This design was run with a modified .lib file in place of the original IHP SG13G2 PDK's. Gate delays, capacitances and power were changed (see the excerpt below), so these are not the results of the original IHP SG13G2. The PDK's .lef, .gds and wire RC files are unchanged.

### config.mk
export PLATFORM = ihp-sg13g2
export DESIGN_NAME = edge_det_flat
export DESIGN_NICKNAME = d
export VERILOG_FILES = /design/src/rtl/edge_det_if.sv /design/src/rtl/edge_det.sv /design/src/flat_wrapper.sv
export SDC_FILE = /design/constraint.sdc
export NUM_CORES = 1
export LEC_CHECK = 0
export BUFFER_PORTS_ARGS = -buffer_cell sg13g2_buf_2
export CORE_MARGIN = 22
export CORE_UTILIZATION = 50
export DETAILED_ROUTE_END_ITERATION = 8
export LIB_FILES = /design/modified/sg13g2_stdcell_typ_1p20V_25C.lib
export PLACE_DENSITY = 0.87
export SKIP_LAST_GASP = 1
export SYNTH_ARGS = -nofsm -noshare
export SYNTH_HDL_FRONTEND = slang
export SYNTH_SLANG_ARGS = --single-unit
### constraint.sdc
create_clock -name clk -period 1 [get_ports clk]
set_clock_uncertainty 0.05 [all_clocks]
set_input_delay 0.1 -clock clk [delete_from_list [all_inputs] [get_ports clk]]
set_output_delay 0.1 -clock clk [all_outputs]
set_load 0.03 [all_outputs]
### src/rtl/edge_det_if.sv
// Signal bundle for edge_det: master drives inputs/controls, slave (edge_det) drives status.
interface edge_det_if #(
    parameter int unsigned WIDTH = 8,
    parameter int unsigned CNT_W = 8
) ();
    logic [WIDTH-1:0]   in;
    logic [2*WIDTH-1:0] mode;
    logic [WIDTH-1:0]   clr;
    logic               cnt_clr;
    logic [WIDTH-1:0]   level;
    logic [WIDTH-1:0]   pulse;
    logic [WIDTH-1:0]   sticky;
    logic               any_event;
    logic [CNT_W-1:0]   evt_cnt;

    modport master (
        output in, mode, clr, cnt_clr,
        input  level, pulse, sticky, any_event, evt_cnt
    );

    modport slave (
        input  in, mode, clr, cnt_clr,
        output level, pulse, sticky, any_event, evt_cnt
    );
endinterface

### src/rtl/edge_det.sv
// Multi-channel synchronising edge detector with sticky flags and a saturating event counter.
// Optional debounce filter is compiled in when EDGE_DET_DEBOUNCE_EN is defined.
module edge_det #(
    parameter int unsigned WIDTH       = 8,
    parameter int unsigned SYNC_STAGES = 2,
    parameter int unsigned DEBOUNCE    = 4,
    parameter int unsigned CNT_W       = 8
) (
    input logic      clk,
    input logic      rst_n,
    edge_det_if.slave bus
);

    if (WIDTH < 1 || SYNC_STAGES < 1 || DEBOUNCE < 1 || CNT_W < 1) begin : g_bad_param
        $error("edge_det: WIDTH, SYNC_STAGES, DEBOUNCE and CNT_W must all be >= 1");
    end

    logic [SYNC_STAGES-1:0][WIDTH-1:0] sync_q;
    logic [WIDTH-1:0] s;
    logic [WIDTH-1:0] level_q, level_next;
    logic [WIDTH-1:0] pulse_q, pulse_next;
    logic [WIDTH-1:0] sticky_q, sticky_next;
    logic [CNT_W-1:0] cnt_q, cnt_next;

    always_ff @(posedge clk or negedge rst_n) begin
        if (!rst_n) begin
            sync_q <= '0;
        end else begin
            sync_q[0] <= bus.in;
            for (int unsigned k = 1; k < SYNC_STAGES; k++) begin
                sync_q[k] <= sync_q[k-1];
            end
        end
    end

    assign s = sync_q[SYNC_STAGES-1];

`ifdef EDGE_DET_DEBOUNCE_EN
    localparam int unsigned DB_W = $clog2(DEBOUNCE) + 1;

    logic [WIDTH-1:0][DB_W-1:0] db_q, db_next;

    always_comb begin
        level_next = level_q;
        db_next    = db_q;
        for (int unsigned i = 0; i < WIDTH; i++) begin
            if (s[i] == level_q[i]) begin
                db_next[i] = '0;
            end else if (db_q[i] == DB_W'(DEBOUNCE - 1)) begin
                level_next[i] = s[i];
                db_next[i]    = '0;
            end else begin
                db_next[i] = db_q[i] + 1'b1;
            end
        end
    end

    always_ff @(posedge clk or negedge rst_n) begin
        if (!rst_n) begin
            db_q <= '0;
        end else begin
            db_q <= db_next;
        end
    end
`else
    always_comb begin
        level_next = s;
    end
`endif

    // Edges compare the value being accepted this cycle with the currently held level.
    always_comb begin
        pulse_next = '0;
        for (int unsigned i = 0; i < WIDTH; i++) begin
            pulse_next[i] = (level_next[i] & ~level_q[i] & bus.mode[2*i])
                          | (~level_next[i] & level_q[i] & bus.mode[2*i+1]);
        end
    end

    // A new event beats a same-cycle clear so no event is ever lost.
    always_comb begin
        sticky_next = pulse_next | (sticky_q & ~bus.clr);
    end

    always_comb begin
        cnt_next = cnt_q;
        if (bus.cnt_clr) begin
            cnt_next = '0;
        end else if (|pulse_next && !(&cnt_q)) begin
            cnt_next = cnt_q + 1'b1;
        end
    end

    always_ff @(posedge clk or negedge rst_n) begin
        if (!rst_n) begin
            level_q  <= '0;
            pulse_q  <= '0;
            sticky_q <= '0;
            cnt_q    <= '0;
        end else begin
            level_q  <= level_next;
            pulse_q  <= pulse_next;
            sticky_q <= sticky_next;
            cnt_q    <= cnt_next;
        end
    end

    assign bus.level     = level_q;
    assign bus.pulse     = pulse_q;
    assign bus.sticky    = sticky_q;
    assign bus.any_event = |pulse_q;
    assign bus.evt_cnt   = cnt_q;

endmodule

### src/flat_wrapper.sv
// flat-port wrapper written by rule: the top's interface ports become plain ports
module edge_det_flat 
#(
    parameter int unsigned WIDTH       = 8,
    parameter int unsigned SYNC_STAGES = 2,
    parameter int unsigned DEBOUNCE    = 4,
    parameter int unsigned CNT_W       = 8
)
  (clk, rst_n, bus_in, bus_mode, bus_clr, bus_cnt_clr, bus_level, bus_pulse, bus_sticky, bus_any_event, bus_evt_cnt);
  edge_det_if #(.WIDTH(WIDTH), .CNT_W(CNT_W)) bus_i ();
  input logic clk;
  input logic rst_n;
  input wire logic [$bits(bus_i.in)-1:0] bus_in;
  input wire logic [$bits(bus_i.mode)-1:0] bus_mode;
  input wire logic [$bits(bus_i.clr)-1:0] bus_clr;
  input wire logic [$bits(bus_i.cnt_clr)-1:0] bus_cnt_clr;
  output wire logic [$bits(bus_i.level)-1:0] bus_level;
  output wire logic [$bits(bus_i.pulse)-1:0] bus_pulse;
  output wire logic [$bits(bus_i.sticky)-1:0] bus_sticky;
  output wire logic [$bits(bus_i.any_event)-1:0] bus_any_event;
  output wire logic [$bits(bus_i.evt_cnt)-1:0] bus_evt_cnt;
  assign bus_i.in = bus_in;
  assign bus_i.mode = bus_mode;
  assign bus_i.clr = bus_clr;
  assign bus_i.cnt_clr = bus_cnt_clr;
  assign bus_level = bus_i.level;
  assign bus_pulse = bus_i.pulse;
  assign bus_sticky = bus_i.sticky;
  assign bus_any_event = bus_i.any_event;
  assign bus_evt_cnt = bus_i.evt_cnt;
  edge_det #(.WIDTH(WIDTH), .SYNC_STAGES(SYNC_STAGES), .DEBOUNCE(DEBOUNCE), .CNT_W(CNT_W)) u_core (.clk(clk), .rst_n(rst_n), .bus(bus_i));
endmodule
### ihp-sg13g2_excerpts/config.mk
# Excerpt of ihp-sg13g2/config.mk
# A value set with ?= is a default, which the design's own settings replace.
export DONT_USE_CELLS += \
sg13g2_lgcp_1 \
sg13g2_sighold \
sg13g2_slgcp_1 \
sg13g2_dfrbp_2
export IO_PLACER_V ?= Metal2
export IO_PLACER_H ?= Metal3
export CORE_MARGIN ?= 17.5
export PLACE_DENSITY ?= 0.65
export MIN_ROUTING_LAYER    ?= Metal2
export MAX_ROUTING_LAYER    ?= Metal5
### ihp-sg13g2_excerpts/tech.lef
# Excerpt of ihp-sg13g2/lef/sg13g2_tech.lef
LAYER Metal2
  TYPE ROUTING ;
  DIRECTION VERTICAL ;
  PITCH 0.48 ;
  WIDTH 0.20 ;
END Metal2
LAYER Metal3
  TYPE ROUTING ;
  DIRECTION HORIZONTAL ;
  PITCH 0.42 ;
  WIDTH 0.20 ;
END Metal3
LAYER Metal4
  TYPE ROUTING ;
  DIRECTION VERTICAL ;
  PITCH 0.48 ;
  WIDTH 0.20 ;
END Metal4
LAYER Metal5
  TYPE ROUTING ;
  DIRECTION HORIZONTAL ;
  PITCH 0.42 ;
  WIDTH 0.20 ;
END Metal5
# Excerpt of ihp-sg13g2/lef/sg13g2_stdcell.lef
SITE CoreSite
  CLASS CORE ;
  SIZE 0.48 BY 3.78 ;
END CoreSite
### ihp-sg13g2_excerpts/setRC.tcl
# Excerpt of ihp-sg13g2/setRC.tcl
# kohm/um and pF/um, for estimates until the routed wires are extracted.
set_layer_rc -layer Metal2 -resistance 2.53519E-03 -capacitance 1.69121E-04
set_layer_rc -layer Metal3 -resistance 1.54329E-03 -capacitance 1.82832E-04
set_layer_rc -layer Metal4 -resistance 6.31424E-04 -capacitance 1.66454E-04
set_layer_rc -layer Metal5 -resistance 6.84051E-04 -capacitance 8.57431E-05
set_wire_rc -signal -resistance 2.07259E-03 -capacitance 1.73072E-04
set_wire_rc -clock -resistance 2.48603E-03 -capacitance 1.44812E-04
### ihp-sg13g2_excerpts/modified/cells.lib
/* Modified .lib (not the original IHP SG13G2 values) */
/* Excerpt of the modified library that the flow read. Cells: for some kinds of gate, the type with
   the most instances after synthesis (run 1). Some cells of the worst setup path after layout (run
   1) are included. Delay tables are given for some arcs of that path, cut to the rows and columns
   near its slews and loads. Of an arc's conditions, only those that set its delay on the path are
   kept. The other tables are samples, cut to their first index points. Everything else is left out.
   */
/* /design/modified/sg13g2_stdcell_typ_1p20V_25C.lib (modified) */
library (sg13g2_stdcell_typ_1p20V_25C) {
  delay_model : table_lookup;
  capacitive_load_unit (1,pf);
  leakage_power_unit : "1pW";
  time_unit : "1ns";
  voltage_unit : "1V";
  nom_voltage : 1.2;
  power_lut_template (POWER_7x7ds1) {
    variable_1 : input_transition_time;
    variable_2 : total_output_net_capacitance;
  }
  lu_table_template (TIMING_DELAY_7x7ds1) {
    variable_1 : input_net_transition;
    variable_2 : total_output_net_capacitance;
  }
  power_lut_template (passive_POWER_7x1ds1) {
    variable_1 : input_transition_time;
  }
  cell (sg13g2_a21oi_1) {
    area : 9.072;
    cell_leakage_power : 125.925;
    pin (Y) {
      direction : "output";
      function : "!((A1*A2)+B1)";
      timing () {
        related_pin : "A2";
        timing_sense : negative_unate;
        timing_type : combinational;
        cell_fall (TIMING_DELAY_7x7ds1) {
          index_1 ("0.174, 0.3294");
          index_2 ("0.001, 0.0234, 0.039");
          values ( \
            "0.0484716, 0.110199, 0.145783", \
            "0.0624266, 0.138466, 0.178183" \
          );
        }
      }
    }
    pin (A1) {
      direction : "input";
      capacitance : 0.00403865;
    }
    pin (A2) {
      direction : "input";
      capacitance : 0.00408632;
    }
    pin (B1) {
      direction : "input";
      capacitance : 0.00385691;
    }
  }
  cell (sg13g2_and2_1) {
    area : 9.072;
    cell_leakage_power : 167.884;
    pin (X) {
      direction : "output";
      function : "(A*B)";
      timing () {
        related_pin : "A";
        timing_sense : positive_unate;
        timing_type : combinational;
        cell_rise (TIMING_DELAY_7x7ds1) {
          index_1 ("0.0186, 0.0966");
          index_2 ("0.001, 0.0234");
          values ( \
            "0.0623196, 0.126977", \
            "0.092578, 0.15815" \
          );
        }
      }
    }
    pin (A) {
      direction : "input";
      capacitance : 0.0029748;
    }
    pin (B) {
      direction : "input";
      capacitance : 0.00296726;
    }
  }
  cell (sg13g2_buf_1) {
    area : 7.2576;
    cell_leakage_power : 144.515;
    pin (X) {
      direction : "output";
      function : "A";
      timing () {
        related_pin : "A";
        timing_sense : positive_unate;
        timing_type : combinational;
        cell_rise (TIMING_DELAY_7x7ds1) {
          index_1 ("0.0186, 0.0966, 0.174");
          index_2 ("0.001, 0.0234");
          values ( \
            "0.0278325, 0.0645764", \
            "0.0464656, 0.0835677", \
            "0.0581213, 0.0956362" \
          );
        }
      }
    }
    pin (A) {
      direction : "input";
      capacitance : 0.00262553;
    }
  }
  cell (sg13g2_dfrbpq_1) {
    area : 48.9888;
    cell_leakage_power : 1158.87;
    pin (Q) {
      direction : "output";
      function : "IQ";
      timing () {
        related_pin : "CLK";
        timing_sense : non_unate;
        timing_type : rising_edge;
        cell_rise (TIMING_DELAY_7x7ds1) {
          index_1 ("0.0186, 0.0966");
          index_2 ("0.001, 0.0234");
          values ( \
            "0.135991, 0.192754", \
            "0.168678, 0.225941" \
          );
        }
      }
    }
    pin (CLK) {
      direction : "input";
      capacitance : 0.00396064;
      internal_power () {
        rise_power (passive_POWER_7x1ds1) {
          index_1 ("0.0186, 0.0966, 0.174");
          values ( \
            "0.00817463, 0.00788877, 0.00790831" \
          );
        }
      }
    }
    pin (D) {
      direction : "input";
      capacitance : 0.00203006;
    }
    pin (RESET_B) {
      direction : "input";
      capacitance : 0.00727392;
    }
    ff (IQ,IQN) {
      clear : "RESET_B'";
      clocked_on : "CLK";
      next_state : "D";
    }
  }
  cell (sg13g2_inv_1) {
    area : 5.4432;
    cell_leakage_power : 148.688;
    pin (Y) {
      direction : "output";
      function : "!(A)";
      timing () {
        related_pin : "A";
        timing_sense : negative_unate;
        timing_type : combinational;
        cell_fall (TIMING_DELAY_7x7ds1) {
          index_1 ("0.0186, 0.0966");
          index_2 ("0.001, 0.0234");
          values ( \
            "0.0176966, 0.0642119", \
            "0.0353189, 0.104886" \
          );
        }
      }
    }
    pin (A) {
      direction : "input";
      capacitance : 0.00398576;
    }
  }
  cell (sg13g2_mux2_1) {
    area : 18.144;
    cell_leakage_power : 593.677;
    pin (X) {
      direction : "output";
      function : "(!S*A0)+(S*A1)";
      timing () {
        related_pin : "S";
        timing_sense : negative_unate;
        timing_type : combinational;
        when : "(A0 * !A1)";
        cell_rise (TIMING_DELAY_7x7ds1) {
          index_1 ("0.0186, 0.0966, 0.174");
          index_2 ("0.001, 0.0234");
          values ( \
            "0.10285, 0.164476", \
            "0.132488, 0.194206", \
            "0.15092, 0.212615" \
          );
        }
      }
      internal_power () {
        related_pin : "S";
        rise_power (POWER_7x7ds1) {
          index_1 ("0.0186, 0.0966");
          index_2 ("0.001, 0.0234, 0.039");
          values ( \
            "0.0100752, 0.0104977, 0.0105282", \
            "0.00997383, 0.0103749, 0.0104397" \
          );
        }
      }
    }
    pin (A0) {
      direction : "input";
      capacitance : 0.00289177;
    }
    pin (A1) {
      direction : "input";
      capacitance : 0.00299999;
    }
    pin (S) {
      direction : "input";
      capacitance : 0.00525232;
    }
  }
  cell (sg13g2_nand3b_1) {
    area : 12.7008;
    cell_leakage_power : 165.465;
    pin (Y) {
      direction : "output";
      function : "!(!A_N*B*C)";
      timing () {
        related_pin : "A_N";
        timing_sense : positive_unate;
        timing_type : combinational;
        cell_rise (TIMING_DELAY_7x7ds1) {
          index_1 ("0.0186, 0.0966");
          index_2 ("0.001, 0.0234");
          values ( \
            "0.0334938, 0.072895", \
            "0.0538917, 0.0936789" \
          );
        }
      }
      internal_power () {
        related_pin : "C";
        rise_power (POWER_7x7ds1) {
          index_1 ("0.0186, 0.0966");
          index_2 ("0.001, 0.0234");
          values ( \
            "0.00276629, 0.00278554", \
            "0.00253504, 0.00266808" \
          );
        }
      }
    }
    pin (A_N) {
      direction : "input";
      capacitance : 0.00220033;
    }
    pin (B) {
      direction : "input";
      capacitance : 0.00294336;
    }
    pin (C) {
      direction : "input";
      capacitance : 0.00295994;
    }
  }
  cell (sg13g2_nor2b_1) {
    area : 9.072;
    cell_leakage_power : 182.361;
    pin (Y) {
      direction : "output";
      function : "!(A+!B_N)";
    }
    pin (A) {
      direction : "input";
      capacitance : 0.00298195;
    }
    pin (B_N) {
      direction : "input";
      capacitance : 0.00231125;
    }
  }
  cell (sg13g2_nor4_2) {
    area : 21.7728;
    pin (Y) {
      direction : "output";
      function : "!(A+B+C+D)";
      timing () {
        related_pin : "A";
        timing_sense : negative_unate;
        timing_type : combinational;
        cell_rise (TIMING_DELAY_7x7ds1) {
          index_1 ("0.0186, 0.0966, 0.174");
          index_2 ("0.001, 0.0468, 0.078");
          values ( \
            "0.0644983, 0.223946, 0.330887", \
            "0.0792628, 0.23903, 0.346354", \
            "0.0889221, 0.250359, 0.357805" \
          );
        }
      }
    }
    pin (A) {
      direction : "input";
      capacitance : 0.00587406;
    }
    pin (B) {
      direction : "input";
      capacitance : 0.0058315;
    }
    pin (C) {
      direction : "input";
      capacitance : 0.0057855;
    }
    pin (D) {
      direction : "input";
      capacitance : 0.00564465;
    }
  }
  cell (sg13g2_o21ai_1) {
    area : 9.072;
    cell_leakage_power : 217.821;
    pin (Y) {
      direction : "output";
      function : "!((A1+A2)*B1)";
      timing () {
        related_pin : "A1";
        timing_sense : negative_unate;
        timing_type : combinational;
        cell_rise (TIMING_DELAY_7x7ds1) {
          index_1 ("0.0186, 0.0966");
          index_2 ("0.001, 0.0234, 0.039");
          values ( \
            "0.0421101, 0.140885, 0.20852", \
            "0.0600694, 0.1613, 0.229113" \
          );
        }
      }
    }
    pin (A1) {
      direction : "input";
      capacitance : 0.00465274;
    }
    pin (A2) {
      direction : "input";
      capacitance : 0.00461003;
    }
    pin (B1) {
      direction : "input";
      capacitance : 0.00442929;
    }
  }
}
(results with the modified .lib)
## Use of the excerpt's cells after synthesis (run 1)

Instances and area:

| library cell | count | area (um^2) |
|---|---|---|
| dfrbpq_1 | 48 | 2351.5 |
| inv_1 | 18 | 98.0 |
| nand3b_1 | 16 | 203.2 |
| o21ai_1 | 11 | 99.8 |
| and2_1 | 10 | 90.7 |
| mux2_1 | 6 | 108.9 |
| a21oi_1 | 6 | 54.4 |
| nor2b_1 | 6 | 54.4 |
| nor4_2 | 2 | 43.5 |
| buf_1 | 1 | 7.3 |
| types not in the excerpt (8) | 22 | 210.5 |
| total | 146 | 3322.2 |

## Cell delays on the worst setup path of the routed design (run 1)

Loads are pin plus wire capacitance. Wire resistance can move a delay away from a plain table lookup.

| start of the path | value |
|---|---|
| kind | register to register |
| clock arrival at the launching flip-flop | 0.1221 ns |

Arc by arc:

| library cell | pins | edges | input wire delay (ns) | input slew (ns) | load capacitance (pF) | arc delay (ns) |
|---|---|---|---|---|---|---|
| dfrbpq_1 | CLK->Q | rise->rise | 0.0000 | 0.0264 | 0.0151 | 0.1749 |
| nand3b_1 | A_N->Y | rise->rise | 0.0003 | 0.0606 | 0.0067 | 0.0545 |
| and2_1 | A->X | rise->rise | 0.0001 | 0.0308 | 0.0160 | 0.1104 |
| inv_1 | A->Y | rise->fall | 0.0002 | 0.0710 | 0.0113 | 0.0579 |
| nor4_2 | A->Y | fall->rise | 0.0002 | 0.0443 | 0.0348 | 0.1866 |
| a21oi_1 | A2->Y | rise->fall | 0.0006 | 0.1958 | 0.0071 | 0.0678 |
| mux2_1 | S->X | fall->rise | 0.0001 | 0.0452 | 0.0053 | 0.1247 |

| end of the path | value |
|---|---|
| data arrival time | 0.9004 ns |
| required time | 0.9727 ns |
| setup slack | 0.0723 ns |

(results with the modified .lib)
==> flow_metrics.env, run 1 <==
export IMPL_seq_area_frac_synth_pct=70.8
export IMPL_max_stage_delay_ns=0.19
export IMPL_clkTransAtPathRegs_ns=0.03
export IMPL_pwr_share_comb_pct=11.3
export IMPL_cp_startpoint="u_core.level_next[6]$_DFF_PN0_"
export IMPL_grt_total_usage_pct=5.79
export IMPL_crit_buf_inv=1
export IMPL_critPathKind="register to register"
export IMPL_nWellTaps=0
export IMPL_area_growth_pct=28.3
export IMPL_cp_depth=6
export IMPL_vias=1295
export IMPL_final_common_cell="buf_2"
export IMPL_drc_errors=0
export IMPL_rsz0062_at_grt="false"
export IMPL_setup_viol=0
export IMPL_ys_types=18
export IMPL_worstReg2RegEnd="u_core.bus.evt_cnt[1]$_DFFE_PN0P_"
export IMPL_utilization_pct=66.2
export IMPL_final_nets=276
export IMPL_yosys_warnings=1
export IMPL_switching_share_pct=24.4
export IMPL_critPathArrivalTime_ns=0.90
export IMPL_routabilityCongestion=0.552
export IMPL_cts_tree="done"
export IMPL_drtIter0Drc=42
export IMPL_numClockSinks=48
export IMPL_drv_fanout=0
export IMPL_htree_levels=3
export IMPL_max_freq_ghz=1.08
export IMPL_totalWireLength_um=6290
export IMPL_synth_net_count=181
export IMPL_crit_slowest_cell="nor4_2"
export IMPL_path_cells="nand3b_1 > and2_1 > inv_1 > nor4_2 > a21oi_1 > mux2_1"
export IMPL_timing_hold_ws_ns=0.0175
export IMPL_slew_limit_headroom_pct=92.2
export IMPL_grt_ovfl_total=0
export IMPL_place_inst=222
export IMPL_cpLargestDelayFamily="simple AND/OR/NAND/NOR gates"
export IMPL_start_kind="register"
export IMPL_metal4_length_um=113
export IMPL_post_drt_wl_per_cell_um=26.3
export IMPL_syn_area_per_cell_um2=22.8
export IMPL_fp_dieArea_mm2=0.0158
export IMPL_ant_nets=0
export IMPL_die_h_um=126
export IMPL_grt_max_degree=9
export IMPL_core_area_mm2=0.00644
export IMPL_ys_flop_type="dfrbpq_1"
export IMPL_syn_instance_count=146
export IMPL_initial_utilization_pct=51.6
export IMPL_power_frac_clock_pct=21.9
export IMPL_synth_top_cell_by_area="dfrbpq_1"
export IMPL_slew_violations=0
export IMPL_setup_total_negative_slack_ns=0
export IMPL_rows=21
export IMPL_die_x_um=126
export IMPL_port_buffers=67
export IMPL_tightest_slew_ns=0.196
export IMPL_dr_wl_metal3_um=2400
export IMPL_power_internal_mw=2.31
export IMPL_synth_area_leaders="dfrbpq_1, nand3b_1, mux2_1"
export IMPL_r2r_cells=6
export IMPL_switchingPower_mw=0.745
export IMPL_cts_max_path_buffers=2
export IMPL_post_route_period_util_pct=92.8
export IMPL_fin_total_pwr_mw=3.05
export IMPL_hold_viol=0
export IMPL_io_pins=68
export IMPL_root_buffer="buf_4"
export IMPL_status="complete, no violations"
export IMPL_via_per_inst=5.42
export IMPL_first_pass_iters=4
export IMPL_wl_metal2_um=3780
export IMPL_crit_end="u_core.bus.evt_cnt[1]$_DFFE_PN0P_"
export IMPL_antenna_found_initial=0
export IMPL_grt_pass1_wl_um=9600
export IMPL_r2r_start="u_core.level_next[6]$_DFF_PN0_"
export IMPL_p_leak_nw=318
export IMPL_cp_data_required_time_ns=0.97
export IMPL_drive_gt1_share_pct=33.1
export IMPL_worstPathMaxFanout=6
export IMPL_hold_class="input port to register"
export IMPL_maxCapViolCount=0
export IMPL_cp_end_kind="register"
export IMPL_ir_drop_mv=5.39
export IMPL_ys_ff_latch=48
export IMPL_postCtsSetupBuffers=0
export IMPL_grt_pass1_vias=1394
export IMPL_min_period_ns=0.928
export IMPL_clk_latency_ns=0.12
export IMPL_power_density_mw_per_mm2=715
export IMPL_min_from="bus_clr[7]"
export IMPL_seq_power_share_pct=66.8
export IMPL_finalNonFillerCells=239
export IMPL_layout_common_cells="buf_2, dfrbpq_1, inv_1, nand3b_1, o21ai_1"
export IMPL_r2r_slack_ns=0.07
export IMPL_num_antenna_cells=0
export IMPL_numCtsBuffers=9
export IMPL_hpwl_um=5150
export IMPL_synth_top_area_share_pct=70.8
export IMPL_netlist_area_mm2=0.00332
state kept, by name (all words and copies together) (netlist names):
signal	cells
u_core.bus.sticky	8
u_core.level_next	8
u_core.bus.level	8
u_core.bus.evt_cnt	8
u_core.sync_q	8
u_core.bus.pulse	8
worst register-to-register path, stage by stage (launching register included):
cell and delay, ns:
dfrbpq_1 0.17, nand3b_1 0.05, and2_1 0.11, inv_1 0.06
nor4_2 0.19, a21oi_1 0.07, mux2_1 0.12
repair_timing:
item | CTS | global route
resized for setup | 0 | 0
hold endpoints to repair | 8 | 0
hold buffers | 8 | 0
Yosys cell counts (2+ instances only):
library cell and number:
a21oi_1 6, and2_1 10, and3_1 2, dfrbpq_1 48, inv_1 18, mux2_1 6, nand2_1 4, nand3_1 2
nand3b_1 16, nand4_1 4, nor2_1 6, nor2b_1 6, nor4_1 2, nor4_2 2, o21ai_1 11
cells by family (layout without fill, tap and decap cells):
family          Yosys count  count (layout)  share of synthesized area [%]
flops                    48              48                           70.8
buf+inv                  19             112                           3.17
simple gates             55              55                           17.7
mux                       6               6                           3.28
compound gates           18              18                           5.08
power by group through the flow:
stage               clock [mW]  combinational (mW)  sequential (mW)
CTS                      0.683               0.350             2.04
detailed placement           0               0.338             2.05
finish                   0.667               0.346             2.04
floorplan                    0               0.107             2.12
global placement             0               0.329             2.05
global route             0.742               0.373             2.05
per-layer routing:
metal | up-vias | share of wire, % | global-route usage [%]
Metal1 | 720 | - | -
Metal3 | 16 | 38 | 8.00
Metal2 | 559 | 60 | 15.8
Metal4 | 0 | 1.8 | 0.362
Metal5 | - | 0 | 0
through the flow:
stage	cell area, µm²	setup slack (ns)
detailed placement	4000	0.0859
CTS	4260	0.0799
global placement	4000	0.123
global route	4260	0.0142
floorplan	3320	0.0473
finish	4260	0.0723
how the worst min path moves through the flow:
stage	slack (ns)	depth (start not counted)	endpoint
global route	0.009	2	u_core.bus.sticky[0]$_DFF_PN0_
global placement	0.11	1	u_core.sync_q[2]$_DFF_PN0_
finish	0.02	2	u_core.bus.sticky[7]$_DFF_PN0_
CTS	0.01	2	u_core.bus.sticky[6]$_DFF_PN0_
floorplan	0.08	0	u_core.sync_q[0]$_DFF_PN0_
detailed placement	0.11	1	u_core.sync_q[1]$_DFF_PN0_
layout make-up:
cell class                      instances  area, µm²
Clock buffer                            9        131
Multi-Input combinational cell         79        865
Fill cell                             315       2180
Timing Repair Buffer                   85        818
Inverter                               18       98.0
Sequential cell                        48       2350
Note: power is estimated with default switching activity, not from simulation.
==> run 2, diff against run 1 <==
ABC_AREA = 1   (was default)
CORE_UTILIZATION = 45   (was 50)
PLACE_DENSITY = 0.83   (was 0.87)
clock period = 0.8 ns   (was 1 ns; I/O delays follow)
(results with the modified .lib)
==> flow_metrics.env, run 2 <==
export IMPL_fp_dieArea_mm2=0.0168
export IMPL_seq_power_share_pct=65.4
export IMPL_fillers=360
export IMPL_tightest_slew_ns=0.136
export IMPL_clk_latency_ns=0.12
export IMPL_cp_end_kind="register"
export IMPL_max_stage_delay_ns=0.17
export IMPL_clkTransAtPathRegs_ns=0.03
export IMPL_rows=22
export IMPL_die_h_um=130
export IMPL_hold_class="input port to register"
export IMPL_power_density_mw_per_mm2=856
export IMPL_numClockSinks=48
export IMPL_utilization_pct=63.5
export IMPL_htree_levels=3
export IMPL_core_area_mm2=0.00711
export IMPL_pwr_share_comb_pct=10.7
export IMPL_slew_limit_headroom_pct=94.6
export IMPL_hold_viol=0
export IMPL_drc_errors=0
export IMPL_multi_input_area_um2=836
export IMPL_num_antenna_cells=0
export IMPL_ys_ff_latch=48
export IMPL_power_frac_clock_pct=24.0
export IMPL_port_buffers=67
export IMPL_syn_area_per_cell_um2=19.6
export IMPL_switching_share_pct=24.4
export IMPL_area_growth_pct=36.5
export IMPL_cp_data_required_time_ns=0.78
export IMPL_cts_max_path_buffers=2
export IMPL_start_kind="register"
export IMPL_nWellTaps=0
export IMPL_critPathKind="register to register"
export IMPL_die_x_um=130
export IMPL_post_drt_wl_per_cell_um=22.5
export IMPL_grt_ovfl_total=0
export IMPL_post_route_period_util_pct=94.7
export IMPL_drtIter0Drc=35
export IMPL_root_buffer="buf_4"
export IMPL_synth_most_common_cell="dfrbpq_1"
export IMPL_drv_fanout=0
export IMPL_ys_flop_type="dfrbpq_1"
export IMPL_ant_nets=0
export IMPL_synthTopCellsByCount="dfrbpq_1, nand2_1, inv_1, nand2b_1, nor2_1"
export IMPL_routabilityCongestion=0.553
export IMPL_ir_drop_mv=6.35
export IMPL_setup_viol=0
export IMPL_regArea_mm2=0.00236
export IMPL_status="complete, no violations"
export IMPL_max_freq_ghz=1.32
export IMPL_grt_total_usage_pct=5.45
export IMPL_power_internal_mw=2.92
export IMPL_switchingPower_mw=0.943
export IMPL_via_per_inst=4.84
export IMPL_synth_top_area_share_pct=71.1
export IMPL_crit_slowest_cell="dfrbpq_2"
export IMPL_ys_types=14
export IMPL_worstPathMaxFanout=5
export IMPL_critPathArrivalTime_ns=0.74
export IMPL_synth_area_leaders="dfrbpq_1, nand2_1, inv_1"
export IMPL_yosys_warnings=1
export IMPL_numCtsBuffers=9
export IMPL_layout_common_cells="buf_2, dfrbpq_1, nand2_1, buf_1, inv_1"
export IMPL_maxCapViolCount=0
export IMPL_place_inst=248
export IMPL_grt_max_degree=9
export IMPL_cts_tree="done"
export IMPL_cpLargestDelayFamily="simple AND/OR/NAND/NOR gates"
export IMPL_setup_total_negative_slack_ns=0
export IMPL_critPathMostFrequentCell="nand3_1"
export IMPL_io_pins=68
export IMPL_finalNonFillerCells=288
export IMPL_initial_utilization_pct=46.6
export IMPL_first_pass_iters=4
export IMPL_antenna_found_initial=0
export IMPL_syn_instance_count=169
export IMPL_synth_top_cell_by_area="dfrbpq_1"
export IMPL_crit_buf_inv=1
export IMPL_grt_pass1_wl_um=9950
export IMPL_p_leak_nw=370
export IMPL_hpwl_um=5060
export IMPL_grt_pass1_vias=1457
export IMPL_slew_violations=0
export IMPL_path_cells="nand3_1 > nor2b_2 > nand2_2 > nor2b_2 > nand3_1 > nand2_2 > buf_2 > nand3_1 > nand2_1"
export IMPL_synth_net_count=204
export IMPL_totalWireLength_um=6490
export IMPL_seq_area_frac_synth_pct=71.1
export IMPL_min_period_ns=0.757
export IMPL_netlist_area_mm2=0.00331
export IMPL_final_common_cell="buf_2"
export IMPL_vias=1393
export IMPL_drive_gt1_share_pct=30.2
export IMPL_final_nets=318
run 2: stage by stage:
stage               power [mW]  cell area (µm²)  hold WS [ns]  setup WS (ns)
global placement          2.91             4010        0.0914         0.0568
global route              4.05             4510        0.0150       -0.00166
floorplan                 2.73             3310        0.0580         0.0131
detailed placement        2.92             4010        0.0916         0.0132
CTS                       3.90             4440       0.00251        0.00835
finish                    3.87             4510        0.0216         0.0426
run 2: worst reg2reg max path, stage by stage, from the launching register on:
cell and delay, ns:
dfrbpq_2 0.17, nand3_1 0.07, nor2b_2 0.05, nand2_2 0.04, nor2b_2 0.04, nand3_1 0.08, nand2_2 0.05, buf_2 0.05
nand3_1 0.04, nand2_1 0.02
run 2: path summary, 6_finish.rpt:
check                                                       start                                 to  slack [ns]  depth (start not counted)
worst max-delay path            u_core.bus.evt_cnt[1]$_DFFE_PN0P_  u_core.bus.evt_cnt[2]$_DFFE_PN0P_        0.04                          9
worst min-delay path                                  bus_cnt_clr  u_core.bus.evt_cnt[7]$_DFFE_PN0P_        0.02                          2
worst max register to register  u_core.bus.evt_cnt[1]$_DFFE_PN0P_  u_core.bus.evt_cnt[2]$_DFFE_PN0P_        0.04                          9
worst min register to register         u_core.sync_q[5]$_DFF_PN0_     u_core.level_next[5]$_DFF_PN0_        0.12                          0
max in group asynchronous                                   rst_n      u_core.bus.pulse[3]$_DFF_PN0_        0.44                          3
min in group asynchronous                                   rst_n     u_core.level_next[2]$_DFF_PN0_        0.14                          2
run 2: kinds of logic after synthesis:
logic type	after synthesis	share of synthesized area [%]
and+or+nand+nor	85	21.0
DFF	48	71.1
buffers and inverters	22	3.62
AOI/OAI and AO/OA	14	4.28
run 2: cell type report:
| cell class | instances | area share [%] |
|---|---|---|
| inverter | 22 | 2.65 |
| timing repair buffer | 103 | 22.6 |
| multi-input combinational | 99 | 18.5 |
| clock buffer | 16 | 4.02 |
| sequential | 48 | 52.2 |
run 2: repair_timing:
action	in CTS	in global routing
endpoints found under the hold margin	15	1
hold buffers	15	1
gates resized for setup	0	0
setup buffers	0	8
endpoints found under the setup margin	0	6
run 2: power groups by stage:
stage                     clock network, mW  logic, mW  registers (mW)
final                                 0.926      0.413            2.53
after global routing                   1.06      0.453            2.54
after CTS                             0.961      0.411            2.53
after detailed placement                  0      0.380            2.54
after global placement                    0      0.374            2.54
after floorplan                           0     0.0963            2.64
run 2: layer usage:
| layer | vias up | track usage, % | wire length [µm] |
|---|---|---|---|
| Metal1 | 805 | - | - |
| Metal2 | 584 | 14.4 | 3670 |
| Metal3 | 4 | 8.19 | 2810 |
| Metal4 | 0 | 0 | 10 |
| Metal5 | - | 0 | 0 |
